--- src/rtl/vector_pkg.sv ---
// Shared definitions for the vector load buffer: state encoding and frame geometry.
package vector_pkg;

  typedef enum logic [1:0] {
    S_FILL      = 2'd0,
    S_KICK      = 2'd1,
    S_WAIT_CALC = 2'd2
  } state_t;

  localparam int VEC_LEN   = 8;
  localparam int MEM_DEPTH = 16;
  localparam int B_BASE    = 8;
  localparam int ADDR_W    = $clog2(MEM_DEPTH);

endpackage

--- src/rtl/vec_regfile16x8.sv ---
// Vector memory: one synchronous write port, one asynchronous read port, async reset to 0.
module vec_regfile16x8 #(
  parameter int DATA_W = 8,
  parameter int DEPTH  = 16,
  localparam int AW    = $clog2(DEPTH)
) (
  input  logic              clk,
  input  logic              rst,
  input  logic              wr_en,
  input  logic [AW-1:0]     wr_addr,
  input  logic [DATA_W-1:0] wr_data,
  input  logic [AW-1:0]     rd_addr,
  output logic [DATA_W-1:0] rd_data
);

  logic [DATA_W-1:0] mem [DEPTH];

  always_ff @(posedge clk or posedge rst) begin
    if (rst) begin
      for (int i = 0; i < DEPTH; i++) mem[i] <= '0;
    end else if (wr_en) begin
      mem[wr_addr] <= wr_data;
    end
  end

  assign rd_data = mem[rd_addr];

endmodule

--- src/rtl/vector_load_buffer.sv ---
// Byte-stream loader for the dot-product engine: fills a 16-entry frame, kicks the engine, waits for done.
// Optional running byte checksum output when VLB_CHECKSUM_EN is defined.
module vector_load_buffer
  import vector_pkg::*;
#(
  parameter int DATA_W = 8,
  parameter int DEPTH  = MEM_DEPTH,
  localparam int AW    = $clog2(DEPTH)
) (
  input  logic              clk,
  input  logic              rst,
  input  logic              in_valid,
  input  logic [DATA_W-1:0] in_data,
  output logic              in_ready,
  input  logic              clear,
  input  logic [AW-1:0]     rd_addr,
  output logic [DATA_W-1:0] rd_data,
  output logic              calc_start,
  input  logic              calc_done,
  output logic              busy,
  output logic [AW:0]       load_count
`ifdef VLB_CHECKSUM_EN
  ,
  output logic [DATA_W-1:0] checksum
`endif
);

  state_t        state;
  logic [AW-1:0] wr_ptr;
  logic          wr_en;

  assign in_ready = (state == S_FILL);
  // clear has priority over an accept on the same edge
  assign wr_en    = in_ready && in_valid && !clear;

  vec_regfile16x8 #(
    .DATA_W (DATA_W),
    .DEPTH  (DEPTH)
  ) u_regfile (
    .clk     (clk),
    .rst     (rst),
    .wr_en   (wr_en),
    .wr_addr (wr_ptr),
    .wr_data (in_data),
    .rd_addr (rd_addr),
    .rd_data (rd_data)
  );

  always_ff @(posedge clk or posedge rst) begin
    if (rst) begin
      state      <= S_FILL;
      wr_ptr     <= '0;
      load_count <= '0;
      calc_start <= 1'b0;
      busy       <= 1'b0;
`ifdef VLB_CHECKSUM_EN
      checksum   <= '0;
`endif
    end else begin
      case (state)
        S_FILL: begin
          if (clear) begin
            wr_ptr     <= '0;
            load_count <= '0;
`ifdef VLB_CHECKSUM_EN
            checksum   <= '0;
`endif
          end else if (in_valid) begin
            load_count <= load_count + (AW+1)'(1);
`ifdef VLB_CHECKSUM_EN
            checksum   <= checksum + in_data;
`endif
            // pointer parks on the last slot until the frame is released
            if (wr_ptr == AW'(DEPTH-1)) begin
              state      <= S_KICK;
              calc_start <= 1'b1;
              busy       <= 1'b1;
            end else begin
              wr_ptr <= wr_ptr + AW'(1);
            end
          end
        end
        S_KICK: begin
          calc_start <= 1'b0;
          state      <= S_WAIT_CALC;
        end
        S_WAIT_CALC: begin
          if (calc_done) begin
            state      <= S_FILL;
            busy       <= 1'b0;
            wr_ptr     <= '0;
            load_count <= '0;
`ifdef VLB_CHECKSUM_EN
            checksum   <= '0;
`endif
          end
        end
        default: begin
          state      <= S_FILL;
          calc_start <= 1'b0;
          busy       <= 1'b0;
        end
      endcase
    end
  end

endmodule

--- config.mk ---
export PLATFORM = asap7
export DESIGN_NAME = vector_load_buffer
export DESIGN_NICKNAME = d
export VERILOG_FILES = /design/src/rtl/vector_pkg.sv /design/src/rtl/vec_regfile16x8.sv /design/src/rtl/vector_load_buffer.sv
export SDC_FILE = /design/constraint.sdc
export NUM_CORES = 1
export LEC_CHECK = 0
export ABC_AREA = 1
export BUFFER_PORTS_ARGS = -buffer_cell BUFx2_ASAP7_75t_R
export CAP_MARGIN = 20
export CORE_MARGIN = 3
export CORE_UTILIZATION = 55
export CORNER = WC
export CTS_CLUSTER_DIAMETER = 50
export DETAILED_ROUTE_END_ITERATION = 8
export HOLD_SLACK_MARGIN = 10.0
export PLACE_DENSITY = 0.74
export SKIP_CTS_REPAIR_TIMING = 1
export SLEW_MARGIN = 20
export SYNTH_ARGS = -nofsm -noshare
export SYNTH_HDL_FRONTEND = slang
export SYNTH_SLANG_ARGS = --single-unit
--- constraint.sdc ---
# times in ps, capacitances in fF
create_clock -name clk -period 1280 [get_ports clk]
set_clock_uncertainty 5 [all_clocks]
set_input_delay 128 -clock clk [delete_from_list [all_inputs] [get_ports clk]]
set_output_delay 128 -clock clk [all_outputs]
set_load 2 [all_outputs]
# Word-level counts from Yosys, hierarchy flattened
# Index checks and enable logic that the tools add are counted.
op_classes:
  n_addsub: 2
  mul: 0
  div_mod_pow: 0
  magnitude_cmp: 3
  n_eq_ne: 9
  shifts: 0
  muxes: 26
  n_bitwise: 4
  n_reduce_logical: 11
ops:
  columns: ["cell", "n"]
  rows:
  - ["bitwise mux 128 bit", 1]
  - ["binary-select mux 8 bit (select 4 bit)", 1]
  - ["demux 8 bit (select 4 bit)", 1]
  - ["two-way mux 8 bit", 3]
  - ["two-way mux 4 bit", 4]
  - ["two-way mux 5 bit", 3]
  - ["AND reduction 4 bit", 3]
  - ["greater-or-equal comparator 5 bit (second input constant)", 2]
  - ["NOT 4 -> 5 bit", 2]
  - ["case mux 5 bit (2 select lines)", 1]
  - ["two-way mux 2 bit", 4]
  - ["case mux 4 bit (2 select lines)", 1]
  - ["!= test 2 bit (second input constant)", 3]
  - ["case mux 2 bit (3 select lines)", 1]
  - ["adder 5 x 1 -> 5 bit (second input constant)", 1]
  - ["less-than comparator 5 x 1 -> 1 bit (second input constant)", 1]
  - ["AND reduction 5 bit", 1]
  - ["adder 4 x 1 -> 4 bit (second input constant)", 1]
  - ["== test 4 bit (second input constant)", 1]
  - ["two-way mux 1 bit", 4]
  - ["logical AND 1 bit", 3]
  - ["!= test 3 x 2 -> 1 bit (second input constant)", 1]
  - ["!= test 3 bit (second input constant)", 1]
  - ["case mux 1 bit (3 select lines)", 1]
  - ["other kinds (9)", 10]
word_totals:
  ff_bits: 141
  latch_bits: 0
  ram_bits: 0
  rom_bits: 0
  inputBits: 17
  output_inout_bits: 16
  wordCells: 76
  memories: 0

# Logic depth before layout (Yosys ltp)
# Gate-level depths: netlist of the first run.
logic_depth:
  depth_word: 6
  mapped_depth: 9
  depth_no_buf: 7

# By module
# From an unflattened synthesis of the first run, not the netlist that was laid out.
unflattened:
  cells_unflattened: 825
  area_unflattened_um2: 122.195
by_module_without_submodules:
  columns: ["module", "instances", "cells_each", "area_per_inst_um2", "seq_area_each_um2"]
  rows:
  - ["vec_regfile16x8", 1, 727, 109.627, 48.522]
  - ["vector_load_buffer", 1, 98, 12.568, 4.928]

# Least setup slack after synthesis of the first run
# No wires, ideal clock.
synth_path:
  path_kind: "input to output"
  startpoint: "input port rd_addr[2]"
  endpoint: "output port rd_data[5]"
  arrival_time_ps: 385.8
  required_ps: 1147.0
  path_slack_ps: 761.2
  path_stages: 7
  path_buffers: 2
  path_cell_list: "BUFx3 INVx1 BUFx3 AOI21x1 AOI21x1 NAND2x1 NAND2x1"
synth_between:
  elab_chain_cells: 4
synth_rtl:
  columns: ["item", "line", "rtl"]
  rows:
  - ["start, declared", "vector_load_buffer.sv:16", "input logic [AW-1:0] rd_addr,"]
  - ["NOT 4 -> 5 bit (not written as such)", "vec_regfile16x8.sv:26", "assign rd_data = mem[rd_addr];"]
  - ["binary-select mux 8 bit (select 4 bit)", "vec_regfile16x8.sv:26", null]
  - ["two-way mux 8 bit (not written as such) (2 in a row)", "vec_regfile16x8.sv:26", null]
  - ["end, declared", "vector_load_buffer.sv:17", "output logic [DATA_W-1:0] rd_data,"]
# Every way passes these cells. The select of a mux whose other input is x is not followed.

# Worst setup path in the final report of the first run
layout_path:
  startpoint: "input port rd_addr[0]"
  endpoint: "output port rd_data[3]"
# Same word-level chain as after synthesis.

==> impl_results.rst, run 1 <==
.. list-table::
   :header-rows: 1

   * - Metric
     - Value
   * - Internal power component
     - ~0.18 mW
   * - Global-route wire length before repair
     - ~4500 microns
   * - Slew at the pin with the worst max-slew slack
     - approximately 250 ps
   * - Number of inserted diodes
     - 0
   * - Vertical die dimension
     - about 21 microns
   * - Worst slack at placement
     - 475 ps
   * - Residual overflow from global routing
     - 0
   * - Setup repair after global routing missed its margin
     - false
   * - Arrival @ worst endpoint
     - a little under 700 ps
   * - Count of endpoints failing hold in the final timing report
     - 0
   * - Switching Fraction
     - 0.337
   * - Part of the total power dissipated in the clock network
     - 0.359
   * - Count of different cell masters after synthesis
     - 24
   * - Sort of element at the end of the critical path
     - primary output
   * - Largest net degree at the start of global routing
     - 81
   * - Final setup fails
     - 0
   * - Clock transition at path regs
     - approximately 27 ps
   * - Estimated wirelength of the detail-placed design
     - about 1800 microns
   * - Register area share after synthesis
     - 0.412
   * - Largest delay contributor family on the critical path
     - buffers and inverters
   * - Share of the clock period used by the worst path after layout
     - 0.637
   * - Multi-input gate area
     - around 66 sq um
   * - Maximum cell stage delay along the critical path
     - between 100 and 150 ps
   * - Proportion of layout cells with a drive suffix above 1
     - 0.111
   * - Setup_tns
     - 0 ps
   * - I/O Buffers
     - 32
   * - Via count of the first global-routing pass
     - 8063
   * - Via count
     - 9094
   * - Global router's overall resource usage
     - 0.0755
   * - Total Routed Length
     - a little under 3000 microns
   * - Detailed Route Iter0 Violations
     - 180
   * - H-Tree Depth
     - 4
   * - Core Footprint
     - roughly 230 sq um
   * - Reg2reg setup slack
     - 579 ps
   * - DRC violations left
     - 0
   * - Cell at the slowest stage of the critical path
     - BUFx2_ASAP7_75t_R
   * - TritonCTS clock tree
     - done
   * - Remaining antenna violation count
     - 0
   * - Fin crit period
     - 815 ps
   * - Sum of routed wire segments on M2
     - roughly 1000 microns
   * - Proportion of power drawn by flip-flops and latches
     - 0.410
   * - Die Area
     - 456 sq um
   * - Router iterations before antenna repair
     - 4
   * - Clock Sink Count
     - between 100 and 150
   * - Post-synthesis instance total
     - 946
   * - Max transition margin
     - 0.213
   * - Final-stage net count
     - between 1000 and 1500
   * - Nature of the critical path startpoint
     - input pin
   * - Number of buffer and inverter stages on the critical path
     - 4
   * - Synth Warn #
     - 1
   * - Max FO, Critical Path
     - 44
   * - Max-cap check violation count
     - 0
   * - Share of the core filled with cells
     - 0.617
   * - Routability cong.
     - ~0.56
   * - Leakage dissipation
     - around 1300 nW
   * - FF-to-FF path depth
     - 8
   * - Launching point of the worst reg2reg path
     - state[0]
   * - Max-slew violations
     - 0
   * - Reported net switching power
     - slightly above 0.09 mW
   * - Io pins
     - 33
   * - Max Clock Freq
     - approximately 1.2 GHz
   * - Cells after DPL
     - between 1000 and 1500
   * - Width of the chip
     - between 20 and 25 microns
   * - Required time at the worst-slack endpoint
     - 1147 ps
   * - Clock network latency to the later pin of the worst-skew pair
     - roughly 130 ps
   * - Mean area per synthesized cell
     - 0.137 sq um
   * - Synth Cell Area
     - 130 sq um
   * - Type of the tightest min-delay check
     - input pin to asynchronous set/reset pin
   * - Share of power burned in combinational logic
     - 0.231
   * - Total power per unit cell area
     - between 1500 and 2000 nW/um^2
   * - Effective utilization at floorplan
     - 0.560
   * - Filler instances
     - roughly 1200
   * - Outcome
     - finished clean
   * - Combined flip-flop and latch cell area
     - 53.5 sq um
   * - Seq cells post-synth
     - between 100 and 150
   * - Largest vdd supply drop
     - 1160 uV
   * - M3 routed WL
     - 1470 microns
   * - Worst r2r dst
     - u_regfile.mem[65]
   * - Row count
     - 56
   * - Routed wl M4
     - between 300 and 400 microns
   * - Root Buffer Master
     - BUFx4_ASAP7_75t_R
   * - Wire length per cell after detailed routing
     - about 2.4 microns
   * - Vias per inst
     - approximately 7.6
   * - Total CTS buffers
     - 17
   * - Final cell count without fillers
     - 1200
   * - Final Worst Setup Slack
     - between 400 and 500 ps
   * - Area overhead of the layout relative to synthesis
     - 10.3%
   * - Crit path kind
     - input pin to primary output
   * - Number of buffers on the longest clock path
     - 2
   * - Cell-by-cell listing of the critical path
     - BUFx3 -> INVx4 -> BUFx2 -> AOI21x1 -> AOI21x1 -> OAI21x1 -> NAND2x1 -> NAND2x1 -> BUFx2
## layer usage
metal | vias up | track usage | share of wire
M7 | - | 0 | 0
M6 | 0 | 0 | 0
M5 | 0 | 0.0144 | 0.018
M4 | 53 | 0.0214 | 0.12
M3 | 637 | 0.153 | 0.51
M2 | 5133 | 0.176 | 0.35
M1 | 3271 | - | -
## Yosys cell counts
| cell | n | area share |
|---|---|---|
| INVx1_ASAP7_75t_R | 70 | 0.024 |
| NOR2x2_ASAP7_75t_R | 2 | 0.0022 |
| INVx3_ASAP7_75t_R | 1 | 0.00056 |
| AO21x1_ASAP7_75t_R | 117 | 0.079 |
| NOR2x1_ASAP7_75t_R | 50 | 0.034 |
| OA21x2_ASAP7_75t_R | 1 | 0.00079 |
| NAND2x1_ASAP7_75t_R | 152 | 0.10 |
| OAI21x1_ASAP7_75t_R | 95 | 0.085 |
| XNOR2x2_ASAP7_75t_R | 1 | 0.0012 |
| AND3x1_ASAP7_75t_R | 12 | 0.0081 |
| DFFASRHQNx1_ASAP7_75t_R | 141 | 0.41 |
| AND2x2_ASAP7_75t_R | 17 | 0.011 |
| BUFx3_ASAP7_75t_R | 22 | 0.015 |
| BUFx2_ASAP7_75t_R | 62 | 0.035 |
| NAND3x1_ASAP7_75t_R | 42 | 0.052 |
| AND4x1_ASAP7_75t_R | 1 | 0.00079 |
| AOI21x1_ASAP7_75t_R | 103 | 0.093 |
| OR3x1_ASAP7_75t_R | 5 | 0.0034 |
| BUFx6f_ASAP7_75t_R | 1 | 0.0011 |
| OR4x1_ASAP7_75t_R | 44 | 0.035 |
| NAND2x2_ASAP7_75t_R | 3 | 0.0034 |
| INVx2_ASAP7_75t_R | 1 | 0.00045 |
| TIEHIx1_ASAP7_75t_R | 1 | 0.00034 |
| BUFx4f_ASAP7_75t_R | 2 | 0.0018 |
## area by class of cell
cell class | instances | area share
inverters | 72 | 0.0234
flip-flops and latches | 141 | 0.373
well taps | 112 | 0.0228
tie cells | 141 | 0.0431
clock inverters | 12 | 0.00733
clock buffers | 20 | 0.0269
repair buffers | 57 | 0.0399
multi-input cells | 645 | 0.463
## cells in the final DEF (no fill, tap or decap), types with 17 or more instances in the layout
cell type | netlist | layout
NOR2x1_ASAP7_75t_R | 50 | 50
DFFASRHQNx1_ASAP7_75t_R | 141 | 141
TIEHIx1_ASAP7_75t_R | 1 | 141
NAND3x1_ASAP7_75t_R | 42 | 42
BUFx2_ASAP7_75t_R | 62 | 45
AND2x2_ASAP7_75t_R | 17 | 17
AO21x1_ASAP7_75t_R | 117 | 117
NAND2x1_ASAP7_75t_R | 152 | 152
AOI21x1_ASAP7_75t_R | 103 | 103
INVx1_ASAP7_75t_R | 70 | 64
OR4x1_ASAP7_75t_R | 44 | 44
OAI21x1_ASAP7_75t_R | 95 | 95
BUFx10_ASAP7_75t_R | 0 | 20
## sequential cells by signal, indices dropped and copies added, names as in the netlist
register	flops
u_regfile.mem	128
load_count	5
wr_ptr	4
state	2
busy	1
calc_start	1
## power groups by stage
stage / registers [mW] / logic, mW / clock network (mW)
final: 0.110 / 0.0620 / 0.0964
after floorplan: 0.111 / 0.0542 / 0
after global placement: 0.112 / 0.0596 / 0
after global routing: 0.111 / 0.0653 / 0.100
after detailed placement: 0.112 / 0.0604 / 0
after CTS: 0.110 / 0.0605 / 0.0968
## worst reg2reg max path, stage by stage (launching register included)
cell and delay [ps]:
DFFASRHQNx1_ASAP7_75t_R 135, NAND2x2_ASAP7_75t_R 42, INVx3_ASAP7_75t_R 22, NAND2x2_ASAP7_75t_R 75, BUFx2_ASAP7_75t_R 138, INVx1_ASAP7_75t_R 56
NAND2x2_ASAP7_75t_R 116, OAI21x1_ASAP7_75t_R 54, OAI21x1_ASAP7_75t_R 19
## metrics by stage
step                      hold WS, ps  area (sq um)  power [mW]
after floorplan                  89.2           136       0.165
after global placement           93.1           136       0.172
after detailed placement         94.3           136       0.172
after CTS                        34.5           141       0.268
after global routing             19.0           143       0.276
final                            26.0           143       0.269
## cells by family (layout without fill, tap and decap cells)
group,after synthesis,after routing,synth area share
AO/OA/AOI/OAI,316,316,0.258
buffers and inverters,159,161,0.0772
other,1,141,0.000337
AND/OR/NAND/NOR,328,328,0.252
XOR/XNOR,1,1,0.00124
flip-flops,141,141,0.412
## how the worst max path moves through the flow
stage / start / depth (start not counted) / endpoint / slack [ps]
2_1_floorplan: rst / 1 / busy / 475
3_3_place_gp: rd_addr[0] / 9 / rd_data[4] / 483
3_5_place_dp: rd_addr[0] / 9 / rd_data[4] / 475
4_1_cts: rd_addr[0] / 9 / rd_data[4] / 475
5_1_grt: rd_addr[0] / 9 / rd_data[1] / 445
6_report: rd_addr[0] / 9 / rd_data[3] / 465
(Power assumes the default switching activity.)
==> inputs of run 2 (changes only) <==
==> constraint.sdc (replaced) <==
# times in ps, capacitances in fF
create_clock -name clk -period 750 [get_ports clk]
set_clock_uncertainty 5 [all_clocks]
set_input_delay 75 -clock clk [delete_from_list [all_inputs] [get_ports clk]]
set_output_delay 75 -clock clk [all_outputs]
set_load 2 [all_outputs]
==> impl_results.rst, run 2 (synthesized netlist as in run 1, its figures left out) <==
.. list-table::
   :header-rows: 1

   * - Metric
     - Value
   * - Maximum cell stage delay along the critical path
     - 155 ps (+8 ps)
   * - Number of buffer and inverter stages on the critical path
     - 2 (-2)
   * - Share of the clock period used by the worst path after layout
     - 0.761
   * - Max transition margin
     - 0.235 (+0.0219)
   * - Vertical die dimension
     - 21.4 microns (unchanged)
   * - Register name with the most flops
     - u_regfile.mem
   * - Fin crit period
     - 570 ps
   * - Crit path kind
     - flop to flop
   * - Count of endpoints failing hold in the final timing report
     - 0 (unchanged)
   * - Slew at the pin with the worst max-slew slack
     - 245 ps (-7.00 ps)
   * - Arrival @ worst endpoint
     - 656 ps (-26 ps)
   * - Root Buffer Master
     - BUFx4_ASAP7_75t_R
   * - Sum of routed wire segments on M2
     - 984 microns (-3.5%)
   * - Global-route wire length before repair
     - 4350 microns (-2.7%)
   * - Total Routed Length
     - 2780 microns (-3.6%)
   * - TritonCTS clock tree
     - done
   * - Via count
     - 8937 (-1.7%)
   * - Max-cap check violation count
     - 0 (unchanged)
   * - Setup repair after global routing missed its margin
     - false
   * - Cell at the slowest stage of the critical path
     - INVx2_ASAP7_75t_R
   * - Required time at the worst-slack endpoint
     - 836 ps (-311 ps)
   * - Share of the core filled with cells
     - 0.621 (+0.00321)
   * - Vias per inst
     - 7.37 (-2.7%)
   * - Number of inserted diodes
     - 0 (unchanged)
   * - Residual overflow from global routing
     - 0 (unchanged)
   * - Routed wl M4
     - 326 microns (-4.7%)
   * - Estimated wirelength of the detail-placed design
     - 1770 microns (-3.3%)
   * - Top library cells by usage in the layout, fill and taps aside
     - NAND2x1_ASAP7_75t_R (152), DFFASRHQNx1_ASAP7_75t_R (141), TIEHIx1_ASAP7_75t_R (141)
   * - Core Footprint
     - 232 sq um (unchanged)
   * - Leakage dissipation
     - 1330 nW (+0.80%)
   * - Die Area
     - 456 sq um (unchanged)
   * - Final Total Pwr
     - 0.462 mW (+72%)
   * - Row count
     - 56 (unchanged)
   * - Setup_tns
     - 0 ps (unchanged)
   * - Clock network latency to the later pin of the worst-skew pair
     - 124 ps (-3 ps)
   * - Max Clock Freq
     - roughly 1.8 GHz
   * - Routability cong.
     - 0.550 (-1.3%)
   * - Clock Sink Count
     - 141 (unchanged)
   * - Io pins
     - 33 (unchanged)
   * - Global router's overall resource usage
     - 0.0735 (-0.00199)
   * - Type of the tightest min-delay check
     - input pin to flop
   * - Via count of the first global-routing pass
     - 8016 (-0.58%)
   * - Number of flip-flops under the largest register name
     - 128 (unchanged)
   * - DRC violations left
     - 0 (unchanged)
   * - Largest delay contributor family on the critical path
     - buffers and inverters
   * - Sort of element at the end of the critical path
     - flop
   * - Clock transition at path regs
     - 23 ps (-4 ps)
   * - Largest net degree at the start of global routing
     - 87 (+7.4%)
   * - Proportion of layout cells with a drive suffix above 1
     - 0.121 (+0.00970)
   * - Total power per unit cell area
     - 3210 nW/um^2 (+71%)
   * - Leading registers by flop count
     - u_regfile.mem (128), load_count (5), wr_ptr (4)
   * - Max FO, Critical Path
     - 32 (-27%)
   * - Max-slew violations
     - 0 (unchanged)
   * - I/O Buffers
     - 32 (unchanged)
   * - Outcome
     - finished clean
   * - Router iterations before antenna repair
     - 4 (unchanged)
   * - Cell type with the highest occurrence count on the critical path
     - NAND2x1_ASAP7_75t_R
   * - Area after detailed placement
     - 137 sq um (+0.35%)
   * - Effective utilization at floorplan
     - 0.560 (unchanged)
   * - Detailed Route Iter0 Violations
     - 224 (+24%)
   * - Final-stage net count
     - 1104 (+1.1%)
   * - Final cell count without fillers
     - 1212 (+1.0%)
   * - Final setup fails
     - 0 (unchanged)
   * - H-Tree Depth
     - 4 (unchanged)
   * - Total CTS buffers
     - 17 (unchanged)
   * - Cells after DPL
     - 1163 (+0.35%)
   * - M3 routed WL
     - 1420 microns (-2.9%)
   * - Cell-by-cell listing of the critical path
     - INVx1 -> NAND2x1 -> INVx2 -> AO21x1 -> NAND2x1
   * - Wire length per cell after detailed routing
     - 2.29 microns (-4.6%)
   * - Filler instances
     - 1243 (+0.49%)
   * - Post-layout instance area
     - 144 sq um (+0.52%)
   * - Nature of the critical path startpoint
     - flop
   * - Remaining antenna violation count
     - 0 (unchanged)
   * - Width of the chip
     - 21.4 microns (unchanged)
   * - Commonest non-fill, non-tap cell in the layout
     - NAND2x1_ASAP7_75t_R
   * - Largest vdd supply drop
     - 2080 uV (+80%)
   * - Number of buffers on the longest clock path
     - 2 (unchanged)
   * - Area overhead of the layout relative to synthesis
     - 10.9%
## run 2: cell count changes in the layout (fill, tap and decap cells not counted)
cell / before / now
BUFx16f_ASAP7_75t_R: 4 / 1
BUFx6f_ASAP7_75t_R: 3 / 2
BUFx24_ASAP7_75t_R: 0 / 1
BUFx8_ASAP7_75t_R: 0 / 6
BUFx3_ASAP7_75t_R: 3 / 9
INVx2_ASAP7_75t_R: 4 / 5
BUFx2_ASAP7_75t_R: 45 / 53
BUFx10_ASAP7_75t_R: 20 / 17
INVx5_ASAP7_75t_R: 3 / 1
BUFx5_ASAP7_75t_R: 1 / 3
INVx3_ASAP7_75t_R: 7 / 4
## run 2: final timing paths
path	from	cells after the start	slack (ps)	to
max	wr_ptr[3]	5	180	u_regfile.mem[47]
min	in_data[0]	3	27	u_regfile.mem[0]
max reg2reg	wr_ptr[3]	5	180	u_regfile.mem[47]
min reg2reg	u_regfile.mem[39]	3	94	u_regfile.mem[39]
max in group asynchronous	rst	6	589	u_regfile.mem[39]
min in group asynchronous	rst	5	38	state[1]
## run 2: metrics by stage
stage	hold WS (ps)	worst slack (ps)
5_1_grt	21.3	169
3_5_place_dp	93.6	206
6_report	27.3	180
4_1_cts	-15.7	197
2_1_floorplan	87.5	337
3_3_place_gp	92.3	211
## run 2: area by class of cell
cell class	count	area, sq um	area share
clock buffer	24	4.49	0.0312
clock inverter	8	0.671	0.00466
inverter	72	3.37	0.0234
multi-input combinational	645	66.3	0.461
sequential	141	53.5	0.371
tap	112	3.27	0.0227
tie	141	6.17	0.0429
timing repair buffer	69	6.18	0.0430
## run 2: layer usage
metal,part of all wire,global-route usage,up-vias
M1,-,-,3295
M2,0.35,0.171,4981
M3,0.51,0.148,620
M4,0.12,0.0227,41
M5,0.015,0.0141,0
M6,0,0,0
M7,0,0,-
## run 2: worst reg2reg max path, delay by kind of cell, from the launching register on
family	cells	stage delay [ps]
flip-flops	1	113
AO/OA/AOI/OAI	1	77
buffers and inverters	2	200
AND/OR/NAND/NOR	2	142
## run 2: power breakdown
| group | switching, mW | internal, mW | leakage [nW] |
|---|---|---|---|
| Clock | 0.0699 | 0.0993 | 101 |
| Sequential | 0.0142 | 0.172 | 362 |
| Combinational | 0.0641 | 0.0410 | 870 |
| Total | 0.148 | 0.312 | 1330 |
==> inputs of run 3 (changes only) <==
--- a/config.mk
+++ b/config.mk
@@ -14,7 +14,7 @@
 export CTS_CLUSTER_DIAMETER = 50
 export DETAILED_ROUTE_END_ITERATION = 8
 export HOLD_SLACK_MARGIN = 10.0
-export PLACE_DENSITY = 0.74
+export PLACE_DENSITY = 0.77
 export SKIP_CTS_REPAIR_TIMING = 1
 export SLEW_MARGIN = 20
 export SYNTH_ARGS = -nofsm -noshare
==> constraint.sdc (replaced) <==
# times in ps, capacitances in fF
create_clock -name clk -period 520 [get_ports clk]
set_clock_uncertainty 5 [all_clocks]
set_input_delay 52 -clock clk [delete_from_list [all_inputs] [get_ports clk]]
set_output_delay 52 -clock clk [all_outputs]
set_load 2 [all_outputs]
==> impl_results.rst, run 3 (synthesized netlist as in run 1, its figures left out) <==
.. list-table::
   :header-rows: 1

   * - Metric
     - Value
   * - Max FO, Critical Path
     - 2 (-94%)
   * - Max-slew violations
     - 0 (unchanged)
   * - Share of the clock period used by the worst path after layout
     - 0.898
   * - Area overhead of the layout relative to synthesis
     - 12.3%
   * - Clock Sink Count
     - 141 (unchanged)
   * - Global router's overall resource usage
     - 0.0720 (-0.00150)
   * - Width of the chip
     - 21.4 microns (unchanged)
   * - Total power per unit cell area
     - 4620 nW/um^2 (+44%)
   * - Total CTS buffers
     - 17 (unchanged)
   * - Total Routed Length
     - 2740 microns (-1.2%)
   * - Root Buffer Master
     - BUFx4_ASAP7_75t_R
   * - Core Footprint
     - 232 sq um (unchanged)
   * - Max transition margin
     - 0.290 (+0.0552)
   * - Fin crit period
     - 467 ps
   * - Residual overflow from global routing
     - 0 (unchanged)
   * - Number of cells traversed by the worst hold path
     - 3 (unchanged)
   * - Multi-input gate area
     - 66.3 sq um (unchanged)
   * - Outcome
     - finished clean
   * - Top layer reached by signal wires
     - M5
   * - Proportion of layout cells with a drive suffix above 1
     - 0.135 (+0.0142)
   * - Count of endpoints failing hold in the final timing report
     - 0 (unchanged)
   * - Estimated wirelength of the detail-placed design
     - 1770 microns (+0.18%)
   * - Leakage dissipation
     - 1380 nW (+3.4%)
   * - Via count
     - 9055 (+1.3%)
   * - Final cell count without fillers
     - 1230 (+1.5%)
   * - Area after detailed placement
     - 138 sq um (+1.2%)
   * - Crit path kind
     - flop to primary output
   * - Number of inserted diodes
     - 0 (unchanged)
   * - I/O Buffers
     - 32 (unchanged)
   * - Setup repair after global routing missed its margin
     - false
   * - Share of the core filled with cells
     - 0.629 (+0.00805)
   * - Largest net degree at the start of global routing
     - 85 (-2.3%)
   * - Cells after DPL
     - 1175 (+1.0%)
   * - Max Clock Freq
     - 2.14 GHz
   * - Final setup fails
     - 0 (unchanged)
   * - Number of flip-flops under the largest register name
     - 128 (unchanged)
   * - Vias per inst
     - 7.36 (-0.16%)
   * - Nature of the critical path startpoint
     - flop
   * - Number of buffers on the longest clock path
     - 2 (unchanged)
   * - Row count
     - 56 (unchanged)
   * - Max-cap check violation count
     - 0 (unchanged)
   * - Effective utilization at floorplan
     - 0.560 (unchanged)
   * - Sort of element at the end of the critical path
     - primary output
   * - Top library cells by usage in the layout, fill and taps aside
     - NAND2x1_ASAP7_75t_R (152), DFFASRHQNx1_ASAP7_75t_R (141), TIEHIx1_ASAP7_75t_R (141)
   * - Type of the tightest min-delay check
     - input pin to flop
   * - Detailed Route Iter0 Violations
     - 317 (+42%)
   * - Arrival @ worst endpoint
     - 410 ps (-246 ps)
   * - Combined flip-flop and latch cell area
     - 53.5 sq um (unchanged)
   * - Register name with the most flops
     - u_regfile.mem
   * - Filler instances
     - 1234 (-0.72%)
   * - Hold slack
     - 15.7 ps (-11.6 ps)
   * - Slew at the pin with the worst max-slew slack
     - 227 ps (-17.7 ps)
   * - Vertical die dimension
     - 21.4 microns (unchanged)
   * - H-Tree Depth
     - 4 (unchanged)
   * - Leading registers by flop count
     - u_regfile.mem (128), load_count (5), wr_ptr (4)
   * - Sum of routed wire segments on M2
     - 948 microns (-3.7%)
   * - Largest vdd supply drop
     - 2320 uV (+12%)
   * - M3 routed WL
     - 1430 microns (+0.63%)
   * - TritonCTS clock tree
     - done
   * - DRC violations left
     - 0 (unchanged)
   * - Remaining antenna violation count
     - 0 (unchanged)
   * - FF-to-FF path depth
     - 6 (+1)
   * - Io pins
     - 33 (unchanged)
   * - Routed wl M4
     - 306 microns (-6.1%)
   * - Final-stage net count
     - 1122 (+1.6%)
   * - Required time at the worst-slack endpoint
     - 463 ps (-373 ps)
   * - Final Worst Setup Slack
     - 53.0 ps (-127 ps)
   * - Clock network latency to the later pin of the worst-skew pair
     - 125 ps (about the same)
   * - Die Area
     - 456 sq um (unchanged)
   * - Setup_tns
     - 0 ps (unchanged)
   * - Via count of the first global-routing pass
     - 8023 (+0.087%)
   * - Router iterations before antenna repair
     - 3 (-1)
   * - Global-route wire length before repair
     - 4300 microns (-1.3%)
   * - Commonest non-fill, non-tap cell in the layout
     - NAND2x1_ASAP7_75t_R
   * - Clock transition at path regs
     - 23 ps (about the same)
   * - Final Total Pwr
     - 0.673 mW (+46%)
   * - Wire length per cell after detailed routing
     - 2.23 microns (-2.6%)
   * - Worst slack at placement
     - 76.0 ps (-130 ps)
   * - Routability cong.
     - 0.563 (+2.3%)
   * - Post-layout instance area
     - 146 sq um (+1.3%)
run 3: metal layers:
layer  GRT usage  vias to the layer above
M3         0.149                      597
M1             -                     3331
M5        0.0139                        0
M2         0.166                     5078
M4        0.0186                       49
M7             0                        -
M6             0                        0
run 3: layout make-up:
class / count / share of cell area
tap: 112 / 0.0224
inverter: 72 / 0.0231
clock buffer: 25 / 0.0321
clock inverter: 7 / 0.00400
multi-input combinational: 645 / 0.455
tie: 141 / 0.0423
timing repair buffer: 87 / 0.0545
sequential: 141 / 0.367
run 3: final timing paths:
kind                                    from           endpoint  slack (ps)
max                        u_regfile.mem[23]         rd_data[7]          53
min                               in_data[7]   u_regfile.mem[7]          16
max reg2reg                         state[1]  u_regfile.mem[98]          55
min reg2reg                u_regfile.mem[39]  u_regfile.mem[39]          93
max in group asynchronous                rst  u_regfile.mem[21]         425
min in group asynchronous                rst           state[0]          26
run 3: report_power, final:
part | leakage (nW) | internal (mW) | switching, mW
Clock | 104 | 0.149 | 0.101
Combinational | 912 | 0.0608 | 0.0927
Sequential | 362 | 0.248 | 0.0210
run 3: worst max-delay path, cell delays in order, from the launching register on:
cell                     delay, ps
DFFASRHQNx1_ASAP7_75t_R        102
NAND2x1_ASAP7_75t_R             33
AOI21x1_ASAP7_75t_R             24
AOI21x1_ASAP7_75t_R             33
NAND2x1_ASAP7_75t_R             31
NAND2x1_ASAP7_75t_R             27
BUFx2_ASAP7_75t_R               35
